## config.mk

```make
export PLATFORM = asap7
export DESIGN_NAME = matrix_mem_ctrl_flat
export DESIGN_NICKNAME = d
export VERILOG_FILES = /design/src/rtl/matrix_mem_ctrl_pkg.sv /design/src/rtl/matrix_mem_ctrl_if.sv /design/src/rtl/matrix_mem_ctrl_ram.sv /design/src/rtl/matrix_mem_ctrl.sv /design/src/flat_wrapper.sv
export SDC_FILE = /design/constraint.sdc
export NUM_CORES = 2
export LEC_CHECK = 0
export ABC_AREA = 1
export ABC_CLOCK_PERIOD_IN_PS = 770
export BUFFER_PORTS_ARGS = -buffer_cell BUFx2_ASAP7_75t_R
export CAP_MARGIN = 20
export CORE_MARGIN = 1
export CORE_UTILIZATION = 25
export CORNER = BC
export CTS_CLUSTER_SIZE = 30
export DETAILED_ROUTE_END_ITERATION = 7
export SETUP_SLACK_MARGIN = 20.0
export SLEW_MARGIN = 10
export SYNTH_ARGS = -nofsm -noshare
export SYNTH_HDL_FRONTEND = slang
export SYNTH_SLANG_ARGS = --single-unit
export TNS_END_PERCENT = 30
```

## constraint.sdc

```tcl
# times in ps, capacitances in fF
create_clock -name clk -period 770 [get_ports clk]
set_input_delay 38.5 -clock clk [delete_from_list [all_inputs] [get_ports clk]]
set_output_delay 38.5 -clock clk [all_outputs]
set_load 2 [all_outputs]
```

## src/rtl/matrix_mem_ctrl_pkg.sv

```systemverilog
// Shared constants for the matrix coprocessor memory stage: op codes, FSM states, matrix geometry.
// The MEM_CLEAR_EN macro decides whether op 5 (CLEAR) is a legal operation.
package mem_ctrl_pkg;

  localparam int DEPTH    = 256;
  localparam int ADDR_W   = $clog2(DEPTH);
  localparam int ELEMS    = 25;
  localparam int ELEM_W   = 8;
  localparam int MATRIX_W = ELEMS * ELEM_W;

  localparam logic [2:0] OP_READ    = 3'd0;
  localparam logic [2:0] OP_WRITE   = 3'd1;
  localparam logic [2:0] OP_LOAD_A  = 3'd2;
  localparam logic [2:0] OP_LOAD_B  = 3'd3;
  localparam logic [2:0] OP_STORE_C = 3'd4;
  localparam logic [2:0] OP_CLEAR   = 3'd5;

  typedef enum logic [2:0] {
    S_IDLE,
    S_RD_WAIT,
    S_BURST_RD,
    S_BURST_WR,
    S_CLEAR,
    S_DONE
  } state_t;

  function automatic logic op_legal(input logic [2:0] op);
`ifdef MEM_CLEAR_EN
    return (op <= OP_CLEAR);
`else
    return (op < OP_CLEAR);
`endif
  endfunction

endpackage

```

## src/rtl/matrix_mem_ctrl_if.sv

```systemverilog
// Controller-to-memory-stage bus: level start/done handshake, element data and the three matrix buses.
// master = fetch/decode/execute controller side, slave = matrix_mem_ctrl.
interface matrix_mem_ctrl_if;
  import mem_ctrl_pkg::*;

  logic                start;
  logic [2:0]          op;
  logic [ADDR_W-1:0]   addr;
  logic [ELEM_W-1:0]   data_in;
  logic [ELEM_W-1:0]   data_out;
  logic [MATRIX_W-1:0] matrix_a;
  logic [MATRIX_W-1:0] matrix_b;
  logic [MATRIX_W-1:0] matrix_c;
  logic                busy;
  logic                done;
  logic                err;

  modport master (
    output start, op, addr, data_in, matrix_c,
    input  data_out, matrix_a, matrix_b, busy, done, err
  );

  modport slave (
    input  start, op, addr, data_in, matrix_c,
    output data_out, matrix_a, matrix_b, busy, done, err
  );

endinterface

```

## src/rtl/matrix_mem_ctrl_ram.sv

```systemverilog
// Single-port synchronous data RAM: read-first, one-cycle read latency, write committed on the issuing edge.
// Contents are deliberately not reset.
module mem_ram #(
  parameter  int DEPTH  = 256,
  parameter  int DATA_W = 8,
  localparam int AW     = $clog2(DEPTH)
) (
  input  logic              clk,
  input  logic              we,
  input  logic [AW-1:0]     addr,
  input  logic [DATA_W-1:0] din,
  output logic [DATA_W-1:0] dout
);

  logic [DATA_W-1:0] mem [DEPTH];

  always_ff @(posedge clk) begin
    if (we) mem[addr] <= din;
    dout <= mem[addr];
  end

endmodule

```

## src/rtl/matrix_mem_ctrl.sv

```systemverilog
// Memory stage of the matrix coprocessor: single READ/WRITE, 25-element LOAD_A/LOAD_B/STORE_C bursts.
// Define MEM_CLEAR_EN to build the whole-RAM CLEAR op; otherwise op 5 is reported as illegal.
module matrix_mem_ctrl
  import mem_ctrl_pkg::*;
(
  input  logic             clk,
  input  logic             rst_n,
  matrix_mem_ctrl_if.slave bus
);

  state_t              state;
  logic [ADDR_W-1:0]   cnt;
  logic [ADDR_W-1:0]   base;
  logic [2:0]          op_r;
  logic [ELEM_W-1:0]   wdata;
  logic [ELEM_W-1:0]   data_out_r;
  logic [MATRIX_W-1:0] mat_a;
  logic [MATRIX_W-1:0] mat_b;
  logic                busy_r;
  logic                done_r;
  logic                err_r;

  logic                ram_we;
  logic [ADDR_W-1:0]   ram_addr;
  logic [ELEM_W-1:0]   ram_din;
  logic [ELEM_W-1:0]   ram_dout;

  logic [4:0]          k_wr;
  logic [4:0]          k_rd;
  logic [ADDR_W-1:0]   wr_last;

  // Reads return one edge late, so the element being captured trails the issue counter by one.
  assign k_wr    = cnt[4:0];
  assign k_rd    = cnt[4:0] - 5'd1;
  assign wr_last = (op_r == OP_WRITE) ? '0 : ADDR_W'(ELEMS - 1);

  mem_ram #(
    .DEPTH  (DEPTH),
    .DATA_W (ELEM_W)
  ) u_ram (
    .clk  (clk),
    .we   (ram_we),
    .addr (ram_addr),
    .din  (ram_din),
    .dout (ram_dout)
  );

  always_comb begin
    ram_we   = 1'b0;
    ram_addr = base + cnt;
    ram_din  = wdata;
    case (state)
      S_BURST_WR: begin
        ram_we = 1'b1;
        if (op_r == OP_STORE_C) ram_din = bus.matrix_c[ELEM_W*int'(k_wr) +: ELEM_W];
      end
`ifdef MEM_CLEAR_EN
      S_CLEAR: begin
        ram_we   = 1'b1;
        ram_addr = cnt;
        ram_din  = '0;
      end
`endif
      default: ;
    endcase
  end

  always_ff @(posedge clk or negedge rst_n) begin
    if (!rst_n) begin
      state      <= S_IDLE;
      cnt        <= '0;
      base       <= '0;
      op_r       <= OP_READ;
      wdata      <= '0;
      data_out_r <= '0;
      mat_a      <= '0;
      mat_b      <= '0;
      busy_r     <= 1'b0;
      done_r     <= 1'b0;
      err_r      <= 1'b0;
    end else begin
      case (state)
        S_IDLE: begin
          if (bus.start) begin
            op_r  <= bus.op;
            base  <= bus.addr;
            wdata <= bus.data_in;
            cnt   <= '0;
            if (!op_legal(bus.op)) begin
              state  <= S_DONE;
              done_r <= 1'b1;
              err_r  <= 1'b1;
            end else begin
              busy_r <= 1'b1;
              case (bus.op)
                OP_READ:              state <= S_RD_WAIT;
                OP_LOAD_A, OP_LOAD_B: state <= S_BURST_RD;
                OP_WRITE, OP_STORE_C: state <= S_BURST_WR;
                default:              state <= S_CLEAR;
              endcase
            end
          end
        end

        S_RD_WAIT: begin
          if (cnt == '0) begin
            cnt <= cnt + 1'b1;
          end else begin
            data_out_r <= ram_dout;
            state      <= S_DONE;
            busy_r     <= 1'b0;
            done_r     <= 1'b1;
          end
        end

        S_BURST_RD: begin
          if (cnt != '0) begin
            if (op_r == OP_LOAD_B) mat_b[ELEM_W*int'(k_rd) +: ELEM_W] <= ram_dout;
            else                   mat_a[ELEM_W*int'(k_rd) +: ELEM_W] <= ram_dout;
          end
          if (cnt == ADDR_W'(ELEMS)) begin
            state  <= S_DONE;
            busy_r <= 1'b0;
            done_r <= 1'b1;
          end else begin
            cnt <= cnt + 1'b1;
          end
        end

        S_BURST_WR: begin
          if (cnt == wr_last) begin
            state  <= S_DONE;
            busy_r <= 1'b0;
            done_r <= 1'b1;
          end else begin
            cnt <= cnt + 1'b1;
          end
        end

`ifdef MEM_CLEAR_EN
        S_CLEAR: begin
          if (cnt == ADDR_W'(DEPTH - 1)) begin
            state  <= S_DONE;
            busy_r <= 1'b0;
            done_r <= 1'b1;
          end else begin
            cnt <= cnt + 1'b1;
          end
        end
`endif

        S_DONE: begin
          if (!bus.start) begin
            state  <= S_IDLE;
            done_r <= 1'b0;
            err_r  <= 1'b0;
          end
        end

        default: state <= S_IDLE;
      endcase
    end
  end

  assign bus.data_out = data_out_r;
  assign bus.matrix_a = mat_a;
  assign bus.matrix_b = mat_b;
  assign bus.busy     = busy_r;
  assign bus.done     = done_r;
  assign bus.err      = err_r;

endmodule
```

## src/flat_wrapper.sv

```systemverilog
// flat-port wrapper written by rule: the top's interface ports become plain ports
module matrix_mem_ctrl_flat import mem_ctrl_pkg::*;
  (clk, rst_n, bus_start, bus_op, bus_addr, bus_data_in, bus_matrix_c, bus_data_out, bus_matrix_a, bus_matrix_b, bus_busy, bus_done, bus_err);
  matrix_mem_ctrl_if bus_i ();
  input  logic clk;
  input  logic rst_n;
  input wire logic [$bits(bus_i.start)-1:0] bus_start;
  input wire logic [$bits(bus_i.op)-1:0] bus_op;
  input wire logic [$bits(bus_i.addr)-1:0] bus_addr;
  input wire logic [$bits(bus_i.data_in)-1:0] bus_data_in;
  input wire logic [$bits(bus_i.matrix_c)-1:0] bus_matrix_c;
  output wire logic [$bits(bus_i.data_out)-1:0] bus_data_out;
  output wire logic [$bits(bus_i.matrix_a)-1:0] bus_matrix_a;
  output wire logic [$bits(bus_i.matrix_b)-1:0] bus_matrix_b;
  output wire logic [$bits(bus_i.busy)-1:0] bus_busy;
  output wire logic [$bits(bus_i.done)-1:0] bus_done;
  output wire logic [$bits(bus_i.err)-1:0] bus_err;
  assign bus_i.start = bus_start;
  assign bus_i.op = bus_op;
  assign bus_i.addr = bus_addr;
  assign bus_i.data_in = bus_data_in;
  assign bus_i.matrix_c = bus_matrix_c;
  assign bus_data_out = bus_i.data_out;
  assign bus_matrix_a = bus_i.matrix_a;
  assign bus_matrix_b = bus_i.matrix_b;
  assign bus_busy = bus_i.busy;
  assign bus_done = bus_i.done;
  assign bus_err = bus_i.err;
  matrix_mem_ctrl u_core (.clk(clk), .rst_n(rst_n), .bus(bus_i));
endmodule
```

==> impl_metrics.yaml <==
sta:
  slew_violations: 39
  hold_slack_ps: 23.0
  finalCriticalPeriod_ps: 634
  finalSetupViolCount: 0
  tns_ps: 0
  hold_violations: 0
  slew_headroom: -0.244
  post-route-period-util: 0.823
  fmax_mhz: 1580
  tightestPinTransition_ps: 398
  skew_ps: 14.9
  rsz0062_at_grt: "no"
run:
  maxCapViolCount: 0
logic_synthesis:
  post_synth_num_cell_types: 38
  yosysMostFrequentCell: "OAI21x1"
  synthTopCellsByArea: "DFFHQNx1 27%, NAND3x1 15%, OAI21x1 12%, AOI21x1 9.1%, NAND2x1 9.1%"
  yosysSeqAreaShare: 0.348
  syn_inst: 16900
  synth_top_area_frac: 0.272
  synthArstFlopShare: 0.177
  synth_ff_type: "DFFHQNx1"
  synth_area_um2: 2200
  ys_warn_count: 1
  ys_ff_latch: 2497
  syn_area_per_cell_um2: 0.130
  synthTopCellsByCount: "2,319 x OAI21x1, 2,281 x NAND2x1, 2,056 x DFFHQNx1"
  synth_top_area_cell: "DFFHQNx1"
place:
  place_area_um2: 2220
  io_buffers: 632
  gp_congestion: 0.578
  dp_hpwl_um: 37600
finish:
  final_area_um2: 2320
  fillers: 36900
  final_nets: 17300
  layout.area.seq_um2: 767
  antenna_cells: 0
  areaGrowthSynthToFinish_pct: 5.37
  multiInputGateArea_um2: 1210
  layout-drive-gt1-share: 0.0976
clocking:
  cts.sinks: 2497
  root_buffer: "BUFx24"
  clkLatencyLatePin_ps: 120
  cts_tree: "built"
  cts_buffers: 143
  clk_pin_slew_ps: 16
  htree_levels: 4
  cts_buffer_depth: 4
global_route:
  grt_pass1_vias: 129000
  grt_max_degree: 105
  grt_overflow: 0
  grt_pass1_wl_um: 85300
  track_usage: 0.0751
worst_hold_path:
  hp-class: "input pin to register"
worst_setup_path:
  critPathMaxFanout: 48
  criticalPathCategory: "register to register"
  reg2reg_slack_ps: 136
  startpoint_type: "register"
  arrival_ps: 734
  critPathRequiredTime_ps: 871
  end_kind: "register"
drt:
  dr.pass1.iters: 7
  vias_per_cell: 8.23
  drc: 0
  drt_iter0_markers: 2707
  wl_per_cell_um: 3.24
  drt-total-wl_um: 59500
  via_count: 151000
  antenna_left: 0
floorplan:
  die_h_um: 95.9
  die_x_um: 95.9
  start_util: 0.251
  io_pins: 633
  core_um2: 8790
  rows: 347
  die_area_um2: 9190
outcome:
  outcome: "finished with violations"
  failed_checks: "slew limit"
power:
  ir_worst_vdd_uv: 12600
  p_leak_nw: 1360
  p_per_area_nw_per_um2: 13200
[kinds of logic after synthesis]
group / count (synthesis) / synth area share
AOI/OAI and AO/OA: 5610 / 0.279
and+or+nand+nor: 5062 / 0.270
buffers and inverters: 3694 / 0.102
DFF: 2497 / 0.348
xor gates and xnor gates: 17 / 0.00124
adders and majority gates: 3 / 0.000212
other: 1 / 0.0000199
[power breakdown]
group | switching (W) | total [W] | internal (W)
sequential | 0.000491 | 0.00638 | 0.00589
combinational | 0.0134 | 0.0192 | 0.00582
clock | 0.00192 | 0.00508 | 0.00316
[placed cells by master (no fill, tap or decap), types with 8 or more instances in the layout]
cell type / Yosys / final
INVx3: 0 / 30
AOI22x1: 16 / 16
OAI21x1: 2319 / 2319
OR3x4: 0 / 8
AND3x1: 174 / 158
AO22x1: 60 / 60
BUFx6f: 48 / 166
BUFx2: 1225 / 815
AOI21x1: 1719 / 1719
BUFx24: 0 / 163
AO21x1: 1457 / 1457
NOR2x1: 477 / 467
BUFx3: 283 / 314
DFFASRHQNx1: 441 / 441
NOR2x2: 7 / 17
NAND2x1: 2281 / 2281
TIEHIx1: 1 / 441
BUFx12: 0 / 26
BUFx16f: 0 / 13
DFFHQNx1: 2056 / 2056
INVx1: 1977 / 1957
AND2x2: 19 / 19
OR4x1: 26 / 26
XOR2x2: 12 / 12
OA21x2: 24 / 24
BUFx4f: 29 / 14
AND3x4: 0 / 16
NAND3x1: 2049 / 2049
[worst max-delay path, stage by stage, from the launching register on]
cell         delay [ps]
DFFASRHQNx1          47
BUFx3                35
NAND2x1              21
NAND2x1              10
OAI21x1              21
XOR2x2               57
INVx3                69
BUFx6f               50
AND3x4               59
INVx3                87
BUFx6f               36
OAI21x1              13
NAND2x1              15
[flip-flops by register name, summed over array words and instances (netlist names)]
register and cells:
u_core.bus.err 1, u_core.op_r 3, u_core.wdata 8, u_core.bus.matrix_a 200, u_core.base 8, u_core.bus.matrix_b 200
u_core.u_ram.mem 2048, u_core.bus.data_out 8, u_core.cnt 8, u_core.bus.done 1, u_core.bus.busy 1, u_core.u_ram.dout 8
u_core.state 3
[metrics by stage]
step                      setup slack [ps]  total power (W)  utilization  cells
final                                  136           0.0307        0.264  18400
after global routing                   133           0.0317        0.264  18400
after CTS                              175           0.0305        0.264  18400
after detailed placement               177           0.0255        0.253  17900
after global placement                 180           0.0254        0.253  17900
after floorplan                        449           0.0225            -  17300
[repair_timing]
action / in CTS / in global routing
hold buffers: 167 / 0
hold endpoints to repair: 280 / 0
endpoints found under the setup margin: 0 / 0
setup buffers: 0 / 0
[path summary, 6_finish.rpt]
path / start / to / cells after the start
max in group asynchronous: rst_n / u_core.bus.matrix_a[55] / 9
worst max-delay path: u_core.cnt[1] / u_core.u_ram.mem[114][3] / 12
min in group asynchronous: rst_n / u_core.bus.matrix_a[164] / 8
worst min-delay path: bus_matrix_c[199] / u_core.u_ram.mem[212][7] / 7
worst min register to register: u_core.bus.done / u_core.bus.done / 1
worst max register to register: u_core.cnt[1] / u_core.u_ram.mem[114][3] / 12
[cell type report]
type,count,share of cell area
multi-input cells,10700,0.523
flip-flops and latches,2497,0.330
repair buffers,1292,0.0493
inverters,1981,0.0376
clock buffers,224,0.0348
well taps,1217,0.0153
tie cells,441,0.00831
clock inverters,25,0.00159
[metal layers]
metal  global-route usage  up-vias  share of wire  routed length (um)
M5                0.00752        4          0.014                 835
M6                      0        0              0                   0
M3                  0.154     8518           0.49               29100
M1                      -    55000              -                   -
M7                      0        -              0                   0
M2                  0.184    87100           0.39               23400
M4                 0.0186      507           0.10                6240
No activity file was read; power rests on OpenSTA's default activity.
